$ cat config.mk
export PLATFORM = asap7
export DESIGN_NAME = mult_karatsuba_seq_flat
export DESIGN_NICKNAME = d
export VERILOG_FILES = /design/src/rtl/mult_karatsuba_seq_if.sv /design/src/rtl/mult_karatsuba_seq.sv /design/src/flat_wrapper.sv
export SDC_FILE = /design/constraint.sdc
export NUM_CORES = 1
export LEC_CHECK = 0
export ABC_AREA = 1
export BUFFER_PORTS_ARGS = -buffer_cell BUFx3_ASAP7_75t_R
export CORE_MARGIN = 0.75
export CORE_UTILIZATION = 41
export CORNER = BC
export CTS_CLUSTER_SIZE = 12
export DETAILED_ROUTE_END_ITERATION = 10
export PLACE_DENSITY = 0.58
export REMOVE_ABC_BUFFERS = 1
export SYNTH_ARGS = -nofsm -noshare
export SYNTH_HDL_FRONTEND = slang
export SYNTH_SLANG_ARGS = --single-unit
$ cat constraint.sdc
# times in ps, capacitances in fF
create_clock -name clk -period 1100 [get_ports clk]
set_input_delay 110 -clock clk [delete_from_list [all_inputs] [get_ports clk]]
set_output_delay 110 -clock clk [all_outputs]
set_load 2 [all_outputs]
$ cat src/rtl/mult_karatsuba_seq_if.sv
// mult_karatsuba_seq_if: start/done multiplier handshake between controller and multiplier
interface mult_karatsuba_seq_if #(parameter int WIDTH = 32);
  logic               start;
  logic [WIDTH-1:0]   a;
  logic [WIDTH-1:0]   b;
  logic               busy;
  logic               done;
  logic [2*WIDTH-1:0] p;
  modport master (output start, a, b, input busy, done, p);
  modport slave (input start, a, b, output busy, done, p);
endinterface

$ cat src/rtl/mult_karatsuba_seq.sv
// mult_karatsuba_seq: three-step Karatsuba multiplier sharing one (H+1)x(H+1) multiplier
module mult_karatsuba_seq #(
  parameter int WIDTH  = 32,
  parameter int SIGNED = 0
) (
  input logic clk,
  input logic rst_n,
  mult_karatsuba_seq_if.slave bus
);
  localparam int H  = WIDTH / 2;
  localparam int W2 = 2 * WIDTH;
  typedef enum logic [2:0] {IDLE, MUL_LO, MUL_HI, MUL_MID, COMBINE} state_t;
  state_t           state;
  logic [WIDTH-1:0] ar, br, a_mag, b_mag;
  logic             neg, done_r;
  logic [2*H-1:0]   z0, z2;
  logic [2*H+1:0]   z1, mid, mp;
  logic [H:0]       mx, my;
  logic [W2-1:0]    prod, p_r;
  always_comb begin
    a_mag = (SIGNED != 0 && bus.a[WIDTH-1]) ? -bus.a : bus.a;
    b_mag = (SIGNED != 0 && bus.b[WIDTH-1]) ? -bus.b : bus.b;
    // outside MUL_LO/MUL_HI the carry-kept half sums feed the shared multiplier
    mx = state == MUL_LO ? {1'b0, ar[H-1:0]} : state == MUL_HI ? {1'b0, ar[WIDTH-1:H]} :
         {1'b0, ar[H-1:0]} + {1'b0, ar[WIDTH-1:H]};
    my = state == MUL_LO ? {1'b0, br[H-1:0]} : state == MUL_HI ? {1'b0, br[WIDTH-1:H]} :
         {1'b0, br[H-1:0]} + {1'b0, br[WIDTH-1:H]};
    mp = mx * my;
    mid = z1 - {2'b0, z2} - {2'b0, z0};
    prod = {z2, {WIDTH{1'b0}}} + (W2'(mid) << H) + W2'(z0);
  end
  always_ff @(posedge clk or negedge rst_n) begin
    if (!rst_n) begin
      state  <= IDLE;
      ar     <= '0;
      br     <= '0;
      neg    <= 1'b0;
      z0     <= '0;
      z2     <= '0;
      z1     <= '0;
      p_r    <= '0;
      done_r <= 1'b0;
    end else begin
      done_r <= 1'b0;
      case (state)
        IDLE: if (bus.start) begin
          ar    <= a_mag;
          br    <= b_mag;
          neg   <= SIGNED != 0 && (bus.a[WIDTH-1] ^ bus.b[WIDTH-1]);
          state <= MUL_LO;
        end
        MUL_LO: begin
          z0    <= mp[2*H-1:0];
          state <= MUL_HI;
        end
        MUL_HI: begin
          z2    <= mp[2*H-1:0];
          state <= MUL_MID;
        end
        MUL_MID: begin
          z1    <= mp;
          state <= COMBINE;
        end
        COMBINE: begin
          p_r    <= neg ? -prod : prod;
          done_r <= 1'b1;
          state  <= IDLE;
        end
        default: state <= IDLE;
      endcase
    end
  end
  assign bus.busy = state != IDLE;
  assign bus.done = done_r;
  assign bus.p    = p_r;
endmodule
$ cat src/flat_wrapper.sv
// flat-port wrapper written by rule: the top's interface ports become plain ports
module mult_karatsuba_seq_flat 
#(
  parameter int WIDTH  = 32,
  parameter int SIGNED = 0
)
  (clk, rst_n, bus_start, bus_a, bus_b, bus_busy, bus_done, bus_p);
  mult_karatsuba_seq_if #(.WIDTH(WIDTH)) bus_i ();
  input logic clk;
  input logic rst_n;
  input wire logic [$bits(bus_i.start)-1:0] bus_start;
  input wire logic [$bits(bus_i.a)-1:0] bus_a;
  input wire logic [$bits(bus_i.b)-1:0] bus_b;
  output wire logic [$bits(bus_i.busy)-1:0] bus_busy;
  output wire logic [$bits(bus_i.done)-1:0] bus_done;
  output wire logic [$bits(bus_i.p)-1:0] bus_p;
  assign bus_i.start = bus_start;
  assign bus_i.a = bus_a;
  assign bus_i.b = bus_b;
  assign bus_busy = bus_i.busy;
  assign bus_done = bus_i.done;
  assign bus_p = bus_i.p;
  mult_karatsuba_seq #(.WIDTH(WIDTH), .SIGNED(SIGNED)) u_core (.clk(clk), .rst_n(rst_n), .bus(bus_i));
endmodule
# Word-level counts from Yosys, hierarchy flattened
# Index checks and enable logic that the tools add are counted.
[classes]
mul = 1
muxes = 7
add_sub_neg = 6
eq_ne = 5
reduce_logical = 3
[ops]
columns = ["operator", "n"]
rows = [
  ["$mux 17", 4],
  ["$sub 34x32->34", 2],
  ["$add 64x32->64", 1],
  ["$add 64x50->64", 1],
  ["$add 16x16->17", 2],
  ["$mul 17x17->34", 1],
  ["$pmux 3 s4", 1],
  ["$eq 3x2->1 const B", 2],
  ["$eq 3x1->1 const B", 1],
  ["$eq 3x3->1 const B", 1],
  ["$logic_not 3->1", 1],
  ["$mux 3", 1],
  ["$reduce_bool 3->1", 1],
  ["$ne 2x2->1 const B", 1],
  ["$reduce_and 2->1", 1],
  ["$mux 1", 1],
]
[word_totals]
out_inout_bits = 66
in_bits = 67
elab_cells = 30
register_bits = 230

# Logic depth before layout (Yosys ltp)
# Gate-level depths: netlist of run 1.
[logic_depth]
depth_word = 4
depth_mapped = 42
ltp_nobuf = 41

# Worst setup path after synthesis of run 1
# Ideal clock, no wire load.
[synth_path]
kind = "reg2reg"
start = "reg u_core.state[1]"
end = "reg u_core.z2[27]"
arrival_ps = 863.2
stages_incl_launch_ff = 41
synth_period_minus_slack_ps = 878.0
n_path_buf = 3
t_required_ps = 1085.2
slack_ps = 222.0
setup_ps = 14.8
path_cell_list = "DFFASRHQNx1 INVx1 AND3x1 INVx1 BUFx2 BUFx2 OA21x2 OA21x2 AO21x1 BUFx2 INVx1 NAND2x1 FAx1 FAx1 INVx1 NAND2x1 INVx1 FAx1 [... 5 more ...] INVx1 AO21x1 AO21x1 AND3x1 AOI211x1 NOR2x1 OA21x2 AND3x1 OR2x2 AO21x1 AND2x2 AO21x1 AND2x2 AO21x1 AO21x1 XNOR2x2 NOR2x1 AO21x1"
[synth_between]
elab_chain_len = 4
word_cells_on_any_way = 7
classes_between = "mul: 1; eq/ne: 2; mux: 4"
[synth_rtl]
columns = ["item", "line", "rtl"]
rows = [
  ["start: declaration", "mult_karatsuba_seq.sv:13", "state_t state;"],
  ["start signal: assignment", "mult_karatsuba_seq.sv:34", "state <= IDLE;"],
  ["start signal: assignment", "mult_karatsuba_seq.sv:50", "state <= MUL_LO;"],
  ["start signal: assignment", "mult_karatsuba_seq.sv:54", "state <= MUL_HI;"],
  ["$eq 3x2->1", "mult_karatsuba_seq.sv:24, mult_karatsuba_seq.sv:26, mult_karatsuba_seq.sv:45", ""],
  ["$mux 17, on equally long branches (2 in a row)", "mult_karatsuba_seq.sv:24, mult_karatsuba_seq.sv:26", ""],
  ["$mul 17x17->34", "mult_karatsuba_seq.sv:28", "mp = mx * my;"],
  ["end signal: assignment", "mult_karatsuba_seq.sv:57", "z2 <= mp[2*H-1:0];"],
  ["end: declaration", "mult_karatsuba_seq.sv:16", "logic [2*H-1:0] z0, z2;"],
]
# Several ways; a longest one is shown, not always the timed one.
# A chain may end at the register's enable or synchronous reset.

# Final worst setup path of run 1
[layout_path]
start = "reg u_core.ar[0]"
end = "reg u_core.z2[27]"
[layout_between]
elab_chain_len = 4
[layout_rtl]
columns = ["item", "line", "rtl"]
rows = [
  ["start: declaration", "mult_karatsuba_seq.sv:14", "logic [WIDTH-1:0] ar, br, a_mag, b_mag;"],
  ["start signal: assignment", "mult_karatsuba_seq.sv:47", "ar <= a_mag;"],
  ["$add 16x16->17", "mult_karatsuba_seq.sv:25", "{1'b0, ar[H-1:0]} + {1'b0, ar[WIDTH-1:H]};"],
  ["$mux 17", "mult_karatsuba_seq.sv:24", "mx = state == MUL_LO ? {1'b0, ar[H-1:0]} : state == MUL_HI ? {1'b0, ar[WIDTH-1:H]} :"],
  ["$mux 17 *", "mult_karatsuba_seq.sv:24", ""],
  ["$mul 17x17->34 *", "mult_karatsuba_seq.sv:28", ""],
]
# Every way passes the cells marked *; elsewhere a longest branch is shown, timed or not.

==> summary by stage, run 1 <==
Floorplanning
The row count is 112. The effective utilization at floorplan is 41.3%. The die covers 1020 um^2. The die is 32.0 um tall. The total area inside the core boundary comes to 921 um^2. For this design the top-level I/O count stands at 133.

The die boundary width is 32.0 um.

Global route
The number of global-route vias before repair is 23900. The largest net degree at the start of global routing is 89. The overall global routing resource usage is 10.0%. The overall overflow remaining after global route is 0. The wire length of the first global-routing pass is 13200 um.

STA
The final hold violation count was 0. The number of slew-limit violations in the final report came to 0. On the final layout, the worst hold slack is 34.2 ps. Measured against its own limit, the worst slew margin works out to 6.82%. Across the routed clock network, the largest skew measured is 9.51 ps.

At the pin with the least slew margin, the transition time is 298 ps. The maximum frequency from static timing analysis is 1.06 GHz. The minimum clock period is 947 ps. Of the available clock period, the critical path in the final layout requires 86.1%.

Setup repair after global routing left no endpoint under its margin. Setup violations remaining at the end of the flow were counted as 0.

Route
Dividing the detail-routed wire length by the instance count gives 2.20 um. After the first detailed-routing iteration, the DRC count stood at 461. The iteration count of the initial detailed-routing pass is 4. The number of vias after detailed routing is 25700. For this run, design rule violations remaining after detail routing come to 0. The final routed wirelength across all metal layers is 8490 um. The count of antenna-violating nets left after detailed routing is 0. After detailed routing, the number of vias per cell comes to 6.68.

Run status
The run finished with clean final reports.

Cells and area
The final net count is 3896. The repair_antennas step left the layout with diodes totalling 0. In the final layout, the share of cells above drive strength 1 is 20.2%. The number of fill cells in the layout is 5186. From synthesis to final layout, the design area changed by 8.28%.

Synth
The sequential fraction of the synthesis area is 22.9%. Summing every instance area after synthesis gives 381 um^2. The share of async-settable or async-resettable flops after synthesis is 100%. The number of library cell types mapped by synthesis is 40. The mean cell area of the mapped netlist is 0.117 um^2. Yosys attributes the largest share of cell area to DFFASRHQNx1_ASAP7_75t_R 23%, FAx1_ASAP7_75t_R 14%, NOR2x1_ASAP7_75t_R 12%. The commonest cells after synthesis are 714 x INVx1_ASAP7_75t_R, 506 x NOR2x1_ASAP7_75t_R, 311 x AO21x1_ASAP7_75t_R, 264 x NAND2x1_ASAP7_75t_R, 261 x FAx1_ASAP7_75t_R. After synthesis the netlist holds a flip-flop and latch count of 230. The number of instances in the synthesized netlist is 3267. The most used flip-flop cell after synthesis is DFFASRHQNx1_ASAP7_75t_R. The top-area cell type share of the netlist area is 22.9%. For this run, the number of Yosys warnings is 1. The biggest area contributor in the post-synthesis netlist is DFFASRHQNx1_ASAP7_75t_R. Among all cell types in the netlist, the one instantiated most often is INVx1_ASAP7_75t_R.

Place
The final estimated routing congestion in global placement is 0.601. The post-DP HPWL is 7020 um. During placement, the flow inserted port buffers numbering 132.

Critical path
The critical path in this run is classified as reg -> reg. The element type at the critical path end is a flop. The element type at the critical path start is a flop. At the worst endpoint, the required time is 1156 ps. The data arrival time of the worst path is 1003 ps. The maximum fanout count along the critical path is 12.

The startpoint identified for the worst register-to-register timing path is u_core.ar[0]$_DFFE_PN0P_. The most numerous cell type found on the critical path is FAx1_ASAP7_75t_R. The worst setup slack for register-to-register paths is 153 ps. The cell with the largest stage delay on the worst path is FAx1_ASAP7_75t_R. Together, buffers and inverters on the worst path number 6. The largest single stage delay on the critical path is 64 ps.

The depth of the worst register-to-register path is 39. The cell family with the largest share of critical-path delay is adder cells. The capture point of the worst reg-to-reg path is u_core.z2[27]$_DFFE_PN0P_.

Clock tree
The deepest level of the CTS H-tree is 1. TritonCTS built the clock tree. The number of gates resized after CTS is 0. The clock latency of the later-clocked register in the worst-skew pair is 76 ps. The number of setup buffers added after CTS is 0. The number of hold buffers added after CTS was 0. The cell sitting at the root of the clock tree is a BUFx8_ASAP7_75t_R.

The maximum buffer depth of the clock tree is 3. The count of clock tree sinks is 230. TritonCTS created 23 clock buffers. The post-CTS clock slew at the launch and capture registers of the worst setup and hold paths is 10 ps.

Worst hold path
The class of the most critical hold timing path is in -> async.

Flow run
The number of max-cap violations is 0.
## metrics by stage
step	TNS (ps)	utilization, %	std cells	setup WS, ps	cell area [um^2]
floorplan	-1217	-	3397	-93.1	383
global placement	0	43.9	3824	167	405
detailed placement	0	43.9	3824	161	405
CTS	0	44.8	3850	155	412
global route	0	44.8	3850	111	412
finish	0	44.8	3850	153	412
## how the worst max path moves through the flow
stage / from / to / slack, ps / cells after the start
6_report: u_core.ar[0]$_DFFE_PN0P_ / u_core.z2[27]$_DFFE_PN0P_ / 153 / 39
5_1_grt: u_core.ar[0]$_DFFE_PN0P_ / u_core.z2[27]$_DFFE_PN0P_ / 111 / 39
4_1_cts: u_core.ar[0]$_DFFE_PN0P_ / u_core.z1[27]$_DFFE_PN0P_ / 155 / 39
3_5_place_dp: u_core.ar[0]$_DFFE_PN0P_ / u_core.z1[27]$_DFFE_PN0P_ / 161 / 39
3_3_place_gp: u_core.ar[0]$_DFFE_PN0P_ / u_core.z1[27]$_DFFE_PN0P_ / 167 / 41
2_1_floorplan: u_core.state[1]$_DFFE_PN0P_ / u_core.z2[27]$_DFFE_PN0P_ / -93 / 37
## registers in the layout (all words and copies together) (netlist names)
register and flops:
u_core.ar 32, u_core.br 32, u_core.bus.done 1, u_core.bus.p 64, u_core.state 3, u_core.z0 32
u_core.z1 34, u_core.z2 32
## cell type report
type                       count  area [um^2]  share of cell area [%]
multi-input combinational   2222          255                    61.8
sequential                   230         87.2                    21.2
inverter                     715         31.3                    7.61
timing repair buffer         146         12.9                    3.13
tie                          230         10.1                    2.44
tap                          281         8.19                    1.99
clock buffer                  23         6.94                    1.68
clock inverter                 3        0.612                   0.149
## logic make-up after synthesis
kind of cell,count (synthesis),synth area share [%]
DFF,230,22.9
buffers and inverters,814,10.1
other,1,0.0115
AOI/OAI and AO/OA,660,17.6
xor gates and xnor gates,244,10.3
and+or+nand+nor,1043,24.5
adders and majority gates,275,14.5
## cells in the final DEF (no fill, tap or decap), types with 6 or more instances in the layout
| master | Yosys | layout |
|---|---|---|
| NOR2x1_ASAP7_75t_R | 506 | 506 |
| OAI21x1_ASAP7_75t_R | 105 | 105 |
| FAx1_ASAP7_75t_R | 261 | 261 |
| AO21x1_ASAP7_75t_R | 311 | 311 |
| AND3x1_ASAP7_75t_R | 69 | 68 |
| TIEHIx1_ASAP7_75t_R | 1 | 230 |
| INVx1_ASAP7_75t_R | 714 | 710 |
| OR2x2_ASAP7_75t_R | 17 | 17 |
| MAJx2_ASAP7_75t_R | 14 | 14 |
| BUFx3_ASAP7_75t_R | 1 | 143 |
| AOI21x1_ASAP7_75t_R | 115 | 115 |
| NAND2x1_ASAP7_75t_R | 264 | 263 |
| NAND3x1_ASAP7_75t_R | 10 | 10 |
| NOR3x1_ASAP7_75t_R | 6 | 6 |
| XNOR2x2_ASAP7_75t_R | 63 | 63 |
| OA21x2_ASAP7_75t_R | 103 | 103 |
| XOR2x2_ASAP7_75t_R | 177 | 177 |
| AND2x2_ASAP7_75t_R | 153 | 153 |
| DFFASRHQNx1_ASAP7_75t_R | 230 | 230 |
| BUFx16f_ASAP7_75t_R | 0 | 20 |
## per-layer routing
metal	up-vias	wire length (um)	track usage (%)
M7	-	0	0
M6	0	1	0
M5	2	204	1.57
M4	153	659	1.93
M3	1194	4460	22.0
M2	14700	3160	23.0
M1	9649	-	-
## worst reg2reg max path: cells and delay by family, from the launching register on
family                     cells  stage delay (ps)
DFF                            1               48
adders and majority gates      8              306
AOI/OAI and AO/OA             12              188
buffers and inverters          6              113
xor gates and xnor gates       3               95
and+or+nand+nor               10              178
Power of run 1 is not shown: default switching activity piles up to over one toggle a cycle in this logic, so the estimate is an artifact.
==> inputs of run 2 (changes only) <==
--- a/config.mk
+++ b/config.mk
@@ -12,8 +12,9 @@
 export CORNER = BC
 export CTS_CLUSTER_SIZE = 12
 export DETAILED_ROUTE_END_ITERATION = 10
-export PLACE_DENSITY = 0.58
+export PLACE_DENSITY = 0.6
 export REMOVE_ABC_BUFFERS = 1
 export SYNTH_ARGS = -nofsm -noshare
 export SYNTH_HDL_FRONTEND = slang
 export SYNTH_SLANG_ARGS = --single-unit
+export TNS_END_PERCENT = 10
==> constraint.sdc (replaced) <==
# times in ps, capacitances in fF
create_clock -name clk -period 770 [get_ports clk]
set_input_delay 77 -clock clk [delete_from_list [all_inputs] [get_ports clk]]
set_output_delay 77 -clock clk [all_outputs]
set_load 2 [all_outputs]
==> run 2 against run 1 <==
  * The flow now finishes with violations (negative setup slack)
  * Clock-buffer cell count unchanged
  * Final cell count grew 9.0%
  * Hold slack lost 21 ps
  * Critical path type unchanged
  * Highest routed layer is now M5
==> summary by stage, run 2 (same netlist as run 1, synthesis figures left out) <==
Route
The remaining routing DRC violations is 0 (unchanged). The total length of routed M4 wires was 655 um (-0.61%). The mean routed wirelength per cell is 1.96 um (-11%). The routed length on M3 is 4260 um (-4.6%).

The number of vias after detailed routing was 26700 (+4.0%). The final routed wirelength across all metal layers is 8210 um (-3.3%). The DRC violation total after the first TritonRoute iteration is 595 (+29%). The iteration count of the initial detailed-routing pass is 4 (unchanged). The via density per instance is 6.37 (-4.7%). The count of antenna-violating nets left after detailed routing is 0 (unchanged). The routed length on M2 is 3160 um (-0.28%).

Cells and area
Compared with the post-synthesis result, the final layout area differs by 16.7%. The number of antenna diodes is 0 (unchanged). The final net count is 4244 (+8.9%). The top cell types in the final layout, fill and taps aside, are 702 x INVx1_ASAP7_75t_R, 503 x NOR2x1_ASAP7_75t_R, 475 x BUFx3_ASAP7_75t_R.

The flip-flop count of the largest register after layout is 64 (unchanged). The most common cell after layout, fill and taps aside is INVx1_ASAP7_75t_R. The share of post-route cells with drive strength above 1 is 27.8% (+7.5 points). The number of fill cells in the layout is 5080 (-2.0%).

Floorplanning
The count of pins on the block boundary is 133 (unchanged). The total die area is 1020 um^2 (unchanged). The effective utilization at floorplan is 41.3% (unchanged). The die boundary width is 32.0 um (unchanged).

The area of the core region came to 921 um^2 (unchanged). The row count is 112 (unchanged). The vertical die dimension is 32.0 um (unchanged).

Critical path
The endpoint identified for the worst register-to-register timing path is u_core.z1[27]$_DFFE_PN0P_. The cell with the largest stage delay on the worst path is FAx1_ASAP7_75t_R. The kind of critical path is reg -> reg. The data arrival time of the worst path is 893 ps (-110 ps). The element type at the critical path end is a flop. The required arrival time at the worst endpoint is 825 ps (-331 ps).

The dominant cell type by count on the critical path is FAx1_ASAP7_75t_R. The worst setup slack for register-to-register paths is -68 ps (-221 ps). The maximum fanout count along the critical path is 3 (-9). The element type at the critical path start is a flop.

The delay contributed by the slowest stage of the critical path came to 48 ps (-16 ps). The critical register-to-register path startpoint is u_core.ar[0]$_DFFE_PN0P_. The depth of the worst register-to-register path is 40 (+2.6%).

Global route
The overall overflow remaining after global route is 0 (unchanged). The overall global routing resource usage is 9.82% (-0.23 points). The number of global-route vias before repair came to 24900 (+4.4%). The largest net degree at the start of global routing came to 88 (-1.1%). The wire length of the first global-routing pass is 13100 um (-0.44%).

STA
The relative slew slack is 15.6% (+8.8 points). Setup repair after global routing could not meet its margin everywhere. The slew at the pin with the worst max-slew slack came to 270 ps (-28.0 ps).

The final-report setup violation count is 42 (+42). The number of slew-limit violations in the final report came to 0 (unchanged). The clock skew is 8.92 ps (-0.590 ps). The worst hold margin was 13.2 ps (-21.0 ps). The final hold violation count is 0 (unchanged). The maximum frequency from static timing analysis is 1.19 GHz (+13%). The minimum clock period came to 838 ps (-109 ps).

The setup slack after layout is -67.9 ps (-221 ps). The final critical-path share of the clock period is 109% (+23 points).

Clock tree
The deepest level of the CTS H-tree is 1 (unchanged). The TritonCTS buffer count was 23 (unchanged). TritonCTS built the clock tree. The maximum buffer depth of the clock tree is 3 (unchanged).

The number of hold buffers added after cts came to 0 (unchanged). The clock latency of the later-clocked register in the worst-skew pair is 76 ps (about the same). The count of clock tree sinks came to 230 (unchanged). The post-CTS clock slew at the launch and capture registers of the worst setup and hold paths is 10 ps (about the same). The tree is rooted in a BUFx8_ASAP7_75t_R.

Flow run
The number of max-cap violations came to 0 (unchanged).

Run status
The run finished, with violations left. The checks that failed: negative setup slack.

Worst hold path
The class of the most critical hold timing path is in -> async.

Place
The post-DP HPWL is 7130 um (+1.6%). The post-place setup slack is -63.9 ps (-225 ps). The number of port buffers was 132 (unchanged). The final estimated routing congestion in global placement came to 0.610 (+1.5%).
-- run 2: changes by cell type in the layout (fill, tap and decap cells not counted), moves of 3 or more --
cell,change
BUFx3_ASAP7_75t_R,+332
BUFx6f_ASAP7_75t_R,+16
INVx1_ASAP7_75t_R,-8
INVx2_ASAP7_75t_R,+8
NAND2x1_ASAP7_75t_R,-3
NAND2x2_ASAP7_75t_R,+3
NOR2x1_ASAP7_75t_R,-3
NOR2x2_ASAP7_75t_R,+3
-- run 2: stage by stage --
stage          utilization, %  std cells  setup TNS [ps]  instance area (um^2)
2_1_floorplan               -       3397          -22979                   383
3_3_place_gp             47.3       4166           -1413                   435
3_5_place_dp             47.3       4166           -1600                   435
4_1_cts                  48.2       4196           -1591                   444
5_1_grt                  48.2       4198           -2991                   444
6_report                 48.2       4198           -1570                   444
-- run 2: layer usage --
layer | vias to the layer above | track usage (%) | part of all wire, %
M1 | 10300 | - | -
M2 | 15100 | 23.4 | 38
M3 | 1199 | 21.2 | 52
M4 | 110 | 1.54 | 8.0
M5 | 0 | 1.31 | 1.7
M6 | 0 | 0 | 0
M7 | - | 0 | 0
-- run 2: final cells by class --
type | instances | area, um^2 | share of cell area, %
multi-input combinational | 2222 | 256 | 57.5
clock inverter | 3 | 0.612 | 0.138
tap | 281 | 8.19 | 1.84
timing repair buffer | 494 | 44.3 | 9.97
inverter | 715 | 31.5 | 7.08
tie | 230 | 10.1 | 2.26
sequential | 230 | 87.2 | 19.6
clock buffer | 23 | 6.94 | 1.56
-- run 2: what timing repair did --
action | 4_1_cts | 5_1_grt
gates resized for setup | 11 | 11
endpoints found under the hold margin | 0 | 0
cloned | 0 | 0
setup endpoints to repair | 42 | 50
pin swaps | 26 | 39
setup buffers | 4 | 2
-- run 2: critical path: cells and delay by family (launching register included) --
kind                       cells  cell delay (ps)
AOI/OAI and AO/OA             11              165
xor gates and xnor gates       3               83
and+or+nand+nor                9              119
DFF                            1               43
adders and majority gates      8              280
buffers and inverters          9              122
-- run 2: worst max-delay path by stage --
| stage | from | end | slack (ps) |
|---|---|---|---|
| final | u_core.ar[0]$_DFFE_PN0P_ | u_core.z1[27]$_DFFE_PN0P_ | -68 |
| after CTS | u_core.ar[16]$_DFFE_PN0P_ | u_core.z2[31]$_DFFE_PN0P_ | -63 |
| after detailed placement | u_core.ar[0]$_DFFE_PN0P_ | u_core.z1[27]$_DFFE_PN0P_ | -64 |
| after floorplan | u_core.state[1]$_DFFE_PN0P_ | u_core.z2[27]$_DFFE_PN0P_ | -423 |
| after global routing | u_core.ar[16]$_DFFE_PN0P_ | u_core.z1[27]$_DFFE_PN0P_ | -97 |
| after global placement | u_core.ar[0]$_DFFE_PN0P_ | u_core.z2[31]$_DFFE_PN0P_ | -59 |
Power of run 2 is left out for the same reason.
